$ cat src/rtl/eth_arb_pkg.sv
// eth_arb_pkg: shared types and defaults for the 10G TX stream arbiter.
// Used by the arbiter top and its round-robin picker.
package eth_arb_pkg;

  typedef enum logic {ARB_IDLE, ARB_PASS} arb_state_t;

  localparam int N_SRC_DEF       = 2;
  localparam int DATA_W_DEF      = 32;
  localparam int STALL_LIMIT_DEF = 3;
  localparam int CNT_W_DEF       = 16;

  function automatic int gidx_w(input int n);
    return (n > 1) ? $clog2(n) : 1;
  endfunction

endpackage

$ cat src/rtl/eth_tx_axis_arbiter_rr_pick.sv
// rr_pick: combinational round-robin picker.
// Returns the first requester strictly after the pointer, wrapping.
module rr_pick
  import eth_arb_pkg::*;
#(
  parameter int N     = N_SRC_DEF,
  parameter int IDX_W = gidx_w(N)
) (
  input  logic [N-1:0]     req_i,
  input  logic [IDX_W-1:0] ptr_i,
  output logic             valid_o,
  output logic [IDX_W-1:0] idx_o
);

  // Scan farthest to nearest so the nearest requester overwrites last.
  always_comb begin
    valid_o = 1'b0;
    idx_o   = '0;
    for (int k = N; k >= 1; k--) begin
      if (req_i[(int'(ptr_i) + k) % N]) begin
        valid_o = 1'b1;
        idx_o   = IDX_W'((int'(ptr_i) + k) % N);
      end
    end
  end

endmodule

$ cat src/rtl/eth_tx_axis_arbiter.sv
// eth_tx_axis_arbiter: packet-granular round-robin arbiter in front of the
// 10G MAC TX AXI-Stream slave, with packet counter and mid-packet stall flag.
module eth_tx_axis_arbiter
  import eth_arb_pkg::*;
#(
  parameter int N_SRC       = N_SRC_DEF,
  parameter int DATA_W      = DATA_W_DEF,
  parameter int STALL_LIMIT = STALL_LIMIT_DEF,
  parameter int CNT_W       = CNT_W_DEF
) (
  input  logic                          i_tx_clk,
  input  logic                          i_tx_reset,
  input  logic [N_SRC-1:0]              s_axis_tvalid,
  input  logic [N_SRC*DATA_W-1:0]       s_axis_tdata,
  input  logic [N_SRC*(DATA_W/8)-1:0]   s_axis_tkeep,
  input  logic [N_SRC-1:0]              s_axis_tlast,
  output logic [N_SRC-1:0]              s_axis_tready,
  output logic                          m_axis_tvalid,
  output logic [DATA_W-1:0]             m_axis_tdata,
  output logic [(DATA_W/8)-1:0]         m_axis_tkeep,
  output logic                          m_axis_tlast,
  input  logic                          m_axis_tready,
  output logic [gidx_w(N_SRC)-1:0]      o_grant_idx,
  output logic                          o_busy,
  output logic [CNT_W-1:0]              o_pkt_count,
  output logic                          o_stall_err
);

  localparam int KEEP_W = DATA_W / 8;
  localparam int GIDX_W = gidx_w(N_SRC);
  localparam int SW     = $clog2(STALL_LIMIT + 2);
  localparam logic [SW-1:0] STALL_MAX = SW'(STALL_LIMIT + 1);

  arb_state_t        state_q;
  logic [GIDX_W-1:0] grant_q;
  logic [GIDX_W-1:0] rr_q;
  logic [GIDX_W-1:0] pick_idx;
  logic              pick_valid;
  logic              started_q;
  logic              stall_err_q;
  logic [SW-1:0]     stall_q;
  logic [SW-1:0]     stall_d;
  logic [CNT_W-1:0]  pkt_cnt_q;
  logic              busy;
  logic              g_valid;
  logic              hs;
  logic              hs_last;

  rr_pick #(
    .N     (N_SRC),
    .IDX_W (GIDX_W)
  ) u_pick (
    .req_i   (s_axis_tvalid),
    .ptr_i   (rr_q),
    .valid_o (pick_valid),
    .idx_o   (pick_idx)
  );

  assign busy          = (state_q == ARB_PASS);
  assign g_valid       = s_axis_tvalid[grant_q];
  assign m_axis_tvalid = busy & g_valid;
  assign m_axis_tdata  = s_axis_tdata[int'(grant_q)*DATA_W +: DATA_W];
  assign m_axis_tkeep  = s_axis_tkeep[int'(grant_q)*KEEP_W +: KEEP_W];
  assign m_axis_tlast  = s_axis_tlast[grant_q];
  assign hs            = m_axis_tvalid & m_axis_tready;
  assign hs_last       = hs & m_axis_tlast;

  always_comb begin
    s_axis_tready = '0;
    if (busy) s_axis_tready[grant_q] = m_axis_tready;
  end

  // Only gaps after the first beat count; saturates one past the limit.
  always_comb begin
    stall_d = '0;
    if (busy && !g_valid) begin
      stall_d = stall_q;
      if (started_q && stall_q != STALL_MAX) stall_d = stall_q + 1'b1;
    end
  end

  always_ff @(posedge i_tx_clk) begin
    if (i_tx_reset) begin
      state_q     <= ARB_IDLE;
      grant_q     <= '0;
      rr_q        <= GIDX_W'(N_SRC - 1);
      started_q   <= 1'b0;
      stall_q     <= '0;
      stall_err_q <= 1'b0;
      pkt_cnt_q   <= '0;
    end else begin
      stall_q <= stall_d;
      if (stall_d == STALL_MAX) stall_err_q <= 1'b1;
      case (state_q)
        ARB_IDLE: begin
          if (pick_valid) begin
            grant_q   <= pick_idx;
            started_q <= 1'b0;
            state_q   <= ARB_PASS;
          end
        end
        ARB_PASS: begin
          if (hs) started_q <= 1'b1;
          if (hs_last) begin
            pkt_cnt_q <= pkt_cnt_q + 1'b1;
            rr_q      <= grant_q;
            state_q   <= ARB_IDLE;
          end
        end
        default: state_q <= ARB_IDLE;
      endcase
    end
  end

  assign o_grant_idx = grant_q;
  assign o_busy      = busy;
  assign o_pkt_count = pkt_cnt_q;
  assign o_stall_err = stall_err_q;

endmodule

$ cat config.mk
export PLATFORM = asap7
export DESIGN_NAME = eth_tx_axis_arbiter
export DESIGN_NICKNAME = d
export VERILOG_FILES = /design/src/rtl/eth_arb_pkg.sv /design/src/rtl/eth_tx_axis_arbiter_rr_pick.sv /design/src/rtl/eth_tx_axis_arbiter.sv
export SDC_FILE = /design/constraint.sdc
export NUM_CORES = 1
export LEC_CHECK = 0
export ABC_AREA = 1
export BUFFER_PORTS_ARGS = -buffer_cell BUFx2_ASAP7_75t_R
export CORE_ASPECT_RATIO = 0.6
export CORE_MARGIN = 1.5
export CORE_UTILIZATION = 41
export CORNER = BC
export DETAILED_ROUTE_END_ITERATION = 7
export MAX_ROUTING_LAYER = M5
export PLACE_DENSITY = 0.89
export SYNTH_ARGS = -nofsm -noshare
export SYNTH_HDL_FRONTEND = slang
export SYNTH_SLANG_ARGS = --single-unit
$ cat constraint.sdc
# times in ps, capacitances in fF
create_clock -name i_tx_clk -period 160 [get_ports i_tx_clk]
set_input_delay 16 -clock i_tx_clk [delete_from_list [all_inputs] [get_ports i_tx_clk]]
set_output_delay 16 -clock i_tx_clk [all_outputs]
set_load 1 [all_outputs]
==> results.ini, run 1 <==
[logic_synthesis]
syn_area_per_cell_um2 = 0.108
syn_area_um2 = 29.2
synth_cell_types = 26
ys_seq_area_share_pct = 24.0
synth_top_flop_cell = DFFHQNx1
synth_area_leader_cell = DFFHQNx1
ys_ff_latch = 24
async_flop_share_pct = 0
ys_top_cells_by_count = 41 x AND2x2, 41 x AO21x1, 41 x NOR2x1
synth-warning-count = 1
syn-num-nets = 349
syn_inst = 270
synth_area_leaders = DFFHQNx1 24%, AND2x2 12%, AO21x1 12%
yosys.area.top_type_share_pct = 24.0

[power_and_ir_drop]
power.density_nw_per_um2 = 14000
p_int_mw = 0.461
swShare_pct = 28.8
power.switching_mw = 0.186
fin_total_pwr_mw = 0.648
combPwrFrac_pct = 44.3
seqPwrFrac_pct = 36.3
p_clk_share_pct = 19.4
vdd_drop_max_uv = 8450
p_leak_nw = 34.1

[sta]
setup_viol = 59
slew_headroom_pct = 76.5
slew_violations = 0
fin_ws_ps = -31.4
rsz0062_at_grt = true
worst_hold_slack_ps = 1.82
timing.final.crit_period_ps = 191
fmax_mhz = 5220
finalHoldViolations = 0
finalCritPeriodShare_pct = 120
skew_ps = 3.49
tightest_slew_ps = 75.3

[drt]
drc_errors = 0
num_vias = 3017
wire_per_inst_um = 1.98
totalWireLength_um = 956
drt-initial-drc-count = 28
first_pass_iters = 2
ant_nets = 0
vias_per_cell = 6.25

[worst_hold_path]
holdPathStages = 3
hold_path_class = in -> reg

[clock_network]
h-tree-depth = 1
numCtsBuffers = 3
cts.clk_slew.worst_paths_ps = 22
cts.sinks = 24
insertion_delay_ps = 42
cts_tree = done
cts.path.max_buffers = 2
cts-root-buf = BUFx4

[grt]
grt_start_max_net_pins = 20
gr-total-overflow = 0
grt_pass1_wl_um = 1390
track_usage_pct = 10.6
grt_pass1_vias = 2995

[die]
num_rows = 23
core-area_um2 = 67.4
die_w_um = 13.9
die-area_um2 = 132
die_height_um = 9.54
start_util_pct = 43.3
io_pins = 138

[cells_and_area]
fillers = 356
area_growth_pct = 58.0
drive_above_1_share_pct = 56.1
diodes = 0
seqCellArea_um2 = 7.03
nNetsFinal = 517
multi_input_area_um2 = 21.0

[run]
drv_cap = 0

[setup_path]
timing_worst_setup_path_type = reg -> out
cp-start-kind = flip-flop
worstPathMaxFanout = 9
worstSetupEndpointType = output port
reg2reg_depth = 9
critPathRequiredTime_ps = 144
cp_data_arrival_time_ps = 175

[place]
gp_congestion = 0.569
pre_cts_slack_ps = -15.1
dp.final_hpwl_um = 772
port_buffers = 137

[outcome]
status = finished with violations
violations = setup timing

-- placed cells by master, fill, tap and decap left out, types with 4 or more instances in the layout --
cell / Yosys / routed
BUFx2: 11 / 119
NAND2x1: 31 / 27
AND2x2: 41 / 23
BUFx3: 1 / 43
DFFHQNx1: 24 / 22
INVx1: 25 / 25
OA21x2: 4 / 4
AND2x4: 0 / 18
NOR2x1: 41 / 41
BUFx12f: 1 / 4
AO21x1: 41 / 41
OAI21x1: 11 / 11
NAND2x2: 4 / 8
AOI21x1: 17 / 17
BUFx6f: 0 / 9
-- power groups by stage --
stage / Clock [mW] / Combinational [mW] / Sequential [mW]
floorplan: 0 / 0.127 / 0.245
global placement: 0 / 0.230 / 0.244
detailed placement: 0 / 0.232 / 0.244
CTS: 0.124 / 0.257 / 0.235
global route: 0.132 / 0.299 / 0.235
finish: 0.126 / 0.287 / 0.235
-- timing repair --
item / 4_1_cts / 5_1_grt
endpoints found under the setup margin: 58 / 59
hold buffers: 0 / 0
pin swaps: 6 / 32
gates resized for setup: 26 / 45
gates cloned: 2 / 2
setup buffers: 6 / 3
-- state kept, by name, summed over array words and instances (netlist names) --
signal / flops
o_busy: 1
started_q: 1
o_grant_idx: 1
stall_q: 3
rr_q: 1
o_pkt_count: 16
o_stall_err: 1
-- final timing paths --
check                         end  slack (ps)            from
setup / recovery  m_axis_tdata[7]         -31     o_grant_idx
hold / removal         stall_q[0]           2      i_tx_reset
setup reg to reg  o_pkt_count[14]         -28     o_grant_idx
hold reg to reg    o_pkt_count[1]          49  o_pkt_count[1]
-- per-stage QoR --
step	setup TNS [ps]	instances	utilization, %	area (um2)
floorplan	-50.1	270	-	29.3
global placement	-106	466	62.1	41.9
detailed placement	-227	466	62.1	41.9
CTS	-1240	478	65.4	44.1
global route	-1676	483	68.4	46.1
finish	-1438	483	68.4	46.1
-- final cells by class --
| cell class | count | share of cell area [%] |
|---|---|---|
| multi-input combinational | 205 | 45.6 |
| inverter | 28 | 3.04 |
| sequential | 24 | 15.2 |
| tap | 46 | 2.91 |
| clock buffer | 4 | 0.822 |
| timing repair buffer | 176 | 32.4 |
-- per-layer routing --
metal | track usage [%] | wire, um | up-vias
M5 | 5.42 | 132 | 0
M1 | - | - | 1189
M4 | 3.32 | 96 | 105
M3 | 14.8 | 383 | 227
M2 | 16.7 | 343 | 1496
M6 | - | 0 | 0
M7 | - | 0 | -
-- cell families after synthesis --
kind of cell	after synthesis	synth area share [%]
flops	24	24.0
xor+xnor	3	1.65
buf+inv	41	8.49
compound gates	76	26.3
simple gates	126	39.6
-- critical path, cell delays in order (launching register included) --
cell	delay, ps
DFFHQNx2	50
BUFx6f	20
BUFx12f	15
AND2x4	16
AO21x1	16
BUFx3	13
Power figures use the tool's default switching activity.
==> run 2: changes to the inputs <==
- CORE_UTILIZATION: 41 -> 46
- PLACE_DENSITY: 0.89 -> 0.88
- clock period: 160 -> 212 ps (I/O delays scaled with it)
==> results.ini, run 2 (synthesis gave the netlist of run 1 again) <==
[power_and_ir_drop]
fin_total_pwr_mw = 0.431  ; was 0.648 mW
vdd_drop_max_uv = 4370  ; was 8450 uV
p_int_mw = 0.302  ; was 0.461 mW
seqPwrFrac_pct = 41.5  ; was 36.3%
p_clk_share_pct = 20.2  ; was 19.4%
power.density_nw_per_um2 = 10800  ; was 14000 nW/um2
p_leak_nw = 24.7  ; was 34.1 nW
combPwrFrac_pct = 38.4  ; was 44.3%
power.switching_mw = 0.129  ; was 0.186 mW
swShare_pct = 29.8  ; was 28.8%

[sta]
tightest_slew_ps = 80.7  ; was 75.3 ps
finalHoldViolations = 0  ; unchanged
worst_hold_slack_ps = 3.26  ; was 1.82 ps
slew_headroom_pct = 74.8  ; was 76.5%
fmax_mhz = 4930
slew_violations = 0  ; unchanged
timing.final.crit_period_ps = 203
rsz0062_at_grt = false  ; was true
skew_ps = 4.43  ; was 3.49 ps
tns_ps = 0  ; was -1438 ps
setup_viol = 0  ; was 59
finalCritPeriodShare_pct = 95.8

[setup_path]
cp_slowest_cell = DFFHQNx2  ; unchanged
cp_num_buf_inv = 3  ; unchanged
cp_data_arrival_time_ps = 182  ; was 175 ps
worstSetupEndpointType = output port  ; unchanged
critPathMaxStageDelay_ps = 53  ; was 50 ps
critPathRequiredTime_ps = 191  ; was 144 ps
cp-start-kind = flip-flop  ; unchanged
r2r_slack_ps = 21  ; was -28 ps
worstPathMaxFanout = 39  ; was 9
path_cells = INVx3, BUFx4f, AO21x1, BUFx2  ; was BUFx6f, BUFx12f, AND2x4, AO21x1, BUFx3
timing_worst_setup_path_type = reg -> out  ; unchanged
crit_family = buffers and inverters  ; was flip-flops

[die]
io_pins = 138  ; unchanged
die_w_um = 13.3  ; was 13.9 um
die_height_um = 9.17  ; was 9.54 um
num_rows = 22  ; was 23
start_util_pct = 47.9  ; was 43.3%
core-area_um2 = 60.9  ; was 67.4 um2
die-area_um2 = 122  ; was 132 um2

[clock_network]
h-tree-depth = 1  ; unchanged
cts_hold_buffers = 0  ; unchanged
numCtsBuffers = 3  ; unchanged
cts_tree = done  ; unchanged
post-cts-setup-buffer-count = 0  ; was 6
insertion_delay_ps = 39  ; was 42 ps
cts.clk_slew.worst_paths_ps = 33  ; was 22 ps
cts.path.max_buffers = 2  ; unchanged
cts-root-buf = BUFx2  ; was BUFx4
cts.sinks = 24  ; unchanged

[cells_and_area]
diodes = 0  ; unchanged
drive_above_1_share_pct = 50.7  ; was 56.1%
nNetsFinal = 482  ; was 517
area_growth_pct = 37.2  ; was 58.0%
largest_reg_flops = 16  ; unchanged
final_common_cell = BUFx2  ; unchanged
layout_common_cells = 140 x BUFx2, 41 x NOR2x1, 41 x AND2x2, 41 x AO21x1, 31 x NAND2x1  ; was 119 x BUFx2, 43 x BUFx3, 41 x NOR2x1, 41 x AO21x1, 27 x NAND2x1
fillers = 365  ; was 356
final_core_utilization_pct = 65.7  ; was 68.4%

[drt]
drt-initial-drc-count = 33  ; was 28
num_vias = 2793  ; was 3017
totalWireLength_um = 822  ; was 956 um
drc_errors = 0  ; unchanged
first_pass_iters = 2  ; unchanged
vias_per_cell = 6.26  ; was 6.25
wire_per_inst_um = 1.84  ; was 1.98 um
ant_nets = 0  ; unchanged

[place]
dp.final_hpwl_um = 723  ; was 772 um
port_buffers = 137  ; unchanged
gp_congestion = 0.600  ; was 0.569

[worst_hold_path]
hold_path_class = in -> reg  ; unchanged

[grt]
gr-total-overflow = 0  ; unchanged
grt_pass1_vias = 2728  ; was 2995
grt_pass1_wl_um = 1290  ; was 1390 um
grt_start_max_net_pins = 40  ; was 20
track_usage_pct = 10.7  ; was 10.6%

[outcome]
status = finished, final reports clean  ; was finished with violations

[run]
drv_cap = 0  ; unchanged

## run 2: metal layers
layer,track usage [%],wire (um),vias to the layer above
M7,-,0,-
M6,-,0,0
M5,7.79,138,0
M4,3.94,83,127
M3,14.0,319,212
M2,15.4,280,1335
M1,-,-,1119
## run 2: cell type report
cell class                 count  area (um2)  share of cell area (%)
clock buffer                   4       0.335                   0.838
inverter                      28        1.33                    3.31
multi-input combinational    205        19.7                    49.2
sequential                    24        7.01                    17.5
tap                           44        1.28                    3.20
timing repair buffer         141        10.4                    25.9
## run 2: stage by stage
stage / instance area [um2] / instances / setup slack [ps]
after detailed placement: 39.7 / 442 / 24.3
after global routing: 40.0 / 446 / 3.77
after floorplan: 29.2 / 270 / 34.4
final: 40.0 / 446 / 9.00
after CTS: 40.0 / 446 / 2.27
after global placement: 39.7 / 442 / 29.4
## run 2: worst paths after layout
| kind | from | depth (start not counted) | end |
|---|---|---|---|
| setup / recovery | o_grant_idx | 4 | m_axis_tdata[8] |
| hold / removal | i_tx_reset | 2 | o_pkt_count[8] |
| setup reg to reg | o_busy | 8 | o_pkt_count[9] |
| hold reg to reg | o_pkt_count[1] | 1 | o_pkt_count[1] |
## run 2: what timing repair did
| item | in CTS | in global routing |
|---|---|---|
| hold endpoints to repair | 0 | 0 |
| endpoints found under the setup margin | 0 | 37 |
| resized for setup | 0 | 3 |
## run 2: power groups by stage
stage | Combinational, mW | Sequential [mW] | Clock, mW
finish | 0.165 | 0.179 | 0.0870
global route | 0.173 | 0.179 | 0.0917
CTS | 0.167 | 0.178 | 0.0866
detailed placement | 0.166 | 0.185 | 0
global placement | 0.165 | 0.185 | 0
floorplan | 0.0948 | 0.185 | 0
==> run 3: changes to the inputs <==
- SETUP_SLACK_MARGIN: unset -> 10.0
==> results.ini, run 3 (synthesis gave the netlist of run 1 again) <==
[outcome]
status = finished, final reports clean  ; unchanged

[drt]
first_pass_iters = 2  ; unchanged
wire_per_inst_um = 1.85  ; was 1.84 um
num_vias = 2801  ; was 2793
totalWireLength_um = 823  ; was 822 um
drt-initial-drc-count = 38  ; was 33
vias_per_cell = 6.28  ; was 6.26
ant_nets = 0  ; unchanged
drc_errors = 0  ; unchanged

[setup_path]
cp-start-kind = flip-flop  ; unchanged
worstSetupEndpointType = output port  ; unchanged
critPathRequiredTime_ps = 191  ; about the same
worstPathMaxFanout = 19  ; was 39
cp_data_arrival_time_ps = 177  ; was 182 ps
reg2reg_depth = 8  ; unchanged
timing_worst_setup_path_type = reg -> out  ; unchanged

[place]
port_buffers = 137  ; unchanged
gp_congestion = 0.600  ; unchanged
dp.final_hpwl_um = 723  ; unchanged
place_area_um2 = 39.7  ; unchanged

[grt]
gr-total-overflow = 0  ; unchanged
grt_pass1_wl_um = 1290  ; unchanged
grt_pass1_vias = 2726  ; was 2728
track_usage_pct = 10.7  ; unchanged
grt_start_max_net_pins = 40  ; unchanged

[clock_network]
postCtsResizedCells = 2  ; was 0
cts.clk_slew.worst_paths_ps = 33  ; about the same
numCtsBuffers = 3  ; unchanged
h-tree-depth = 1  ; unchanged
insertion_delay_ps = 39  ; about the same
cts.path.max_buffers = 2  ; unchanged
cts_hold_buffers = 0  ; unchanged
post-cts-setup-buffer-count = 0  ; unchanged
cts-root-buf = BUFx2  ; unchanged
cts.sinks = 24  ; unchanged
cts_tree = done  ; unchanged

[die]
core-area_um2 = 60.9  ; unchanged
die_w_um = 13.3  ; unchanged
io_pins = 138  ; unchanged
num_rows = 22  ; unchanged
die_height_um = 9.17  ; unchanged
die-area_um2 = 122  ; unchanged
start_util_pct = 47.9  ; unchanged

[cells_and_area]
diodes = 0  ; unchanged
final_common_cell = BUFx2  ; unchanged
drive_above_1_share_pct = 50.7  ; unchanged
postLayoutCellArea_um2 = 40.1  ; was 40.0 um2
seqCellArea_um2 = 7.01  ; unchanged
multi_input_area_um2 = 19.7  ; unchanged
final_core_utilization_pct = 65.7  ; about the same
fillers = 364  ; was 365
layout_common_cells = 140 x BUFx2, 41 x NOR2x1, 41 x AND2x2, 41 x AO21x1, 31 x NAND2x1  ; unchanged
nNetsFinal = 482  ; unchanged
largest_reg_flops = 16  ; unchanged
area_growth_pct = 37.3  ; was 37.2%

[sta]
tightest_slew_ps = 80.5  ; was 80.7 ps
tns_ps = 0  ; unchanged
rsz0062_at_grt = true  ; was false
worst_hold_slack_ps = 3.26  ; about the same
finalHoldViolations = 0  ; unchanged
slew_violations = 0  ; unchanged
timing.final.crit_period_ps = 198  ; was 203 ps
slew_headroom_pct = 74.8  ; about the same
skew_ps = 4.67  ; was 4.43 ps
setup_viol = 0  ; unchanged
finalCritPeriodShare_pct = 93.5  ; was 95.8%
fmax_mhz = 5040  ; was 4930 MHz

[worst_hold_path]
holdPathStages = 2  ; unchanged
hold_path_class = in -> reg  ; unchanged

[power_and_ir_drop]
vdd_drop_max_uv = 4380  ; was 4370 uV
p_leak_nw = 24.8  ; was 24.7 nW
fin_total_pwr_mw = 0.431  ; about the same
power.density_nw_per_um2 = 10800  ; about the same

[run]
drv_cap = 0  ; unchanged

run 3: cell types whose count changed in the layout (fill, tap and decap cells not counted):
| cell | before | now |
|---|---|---|
| BUFx6f | 0 | 1 |
| BUFx4f | 2 | 1 |
run 3: worst paths after layout:
path                                startpoint         endpoint  slack, ps
worst min-delay path                i_tx_reset   o_pkt_count[8]          3
worst max-delay path               o_grant_idx  m_axis_tdata[8]         14
worst max register to register          o_busy  o_pkt_count[12]         21
worst min register to register  o_pkt_count[1]   o_pkt_count[1]         42
run 3: layer usage:
layer / GRT usage (%) / vias up / routed length (um)
M1: - / 1119 / -
M2: 15.4 / 1344 / 281
M3: 14.0 / 211 / 323
M4: 3.94 / 127 / 84
M5: 7.79 / 0 / 134
M6: - / 0 / 0
M7: - / - / 0
run 3: report_power, final:
| group | leakage [nW] | internal (mW) | total (mW) | switching, mW |
|---|---|---|---|---|
| sequential | 3.95 | 0.174 | 0.179 | 0.00452 |
| clock | 0.217 | 0.0307 | 0.0870 | 0.0562 |
| combinational | 20.6 | 0.0978 | 0.166 | 0.0678 |
run 3: stage by stage:
step	setup WS, ps	instances
3_3_place_gp	29.4	442
4_1_cts	12.7	446
6_report	13.7	446
3_5_place_dp	24.3	442
2_1_floorplan	34.4	270
5_1_grt	8.86	446
run 3: area by class of cell:
cell class | instances | area share, %
Clock buffer | 4 | 0.837
Timing Repair Buffer | 141 | 25.9
Sequential cell | 24 | 17.5
Multi-Input combinational cell | 205 | 49.2
Tap cell | 44 | 3.20
Inverter | 28 | 3.31
run 3: critical path: stages (launching register included):
cell and delay (ps):
DFFHQNx2 55, BUFx3 27, AND2x2 21, AO21x1 17
BUFx2 15
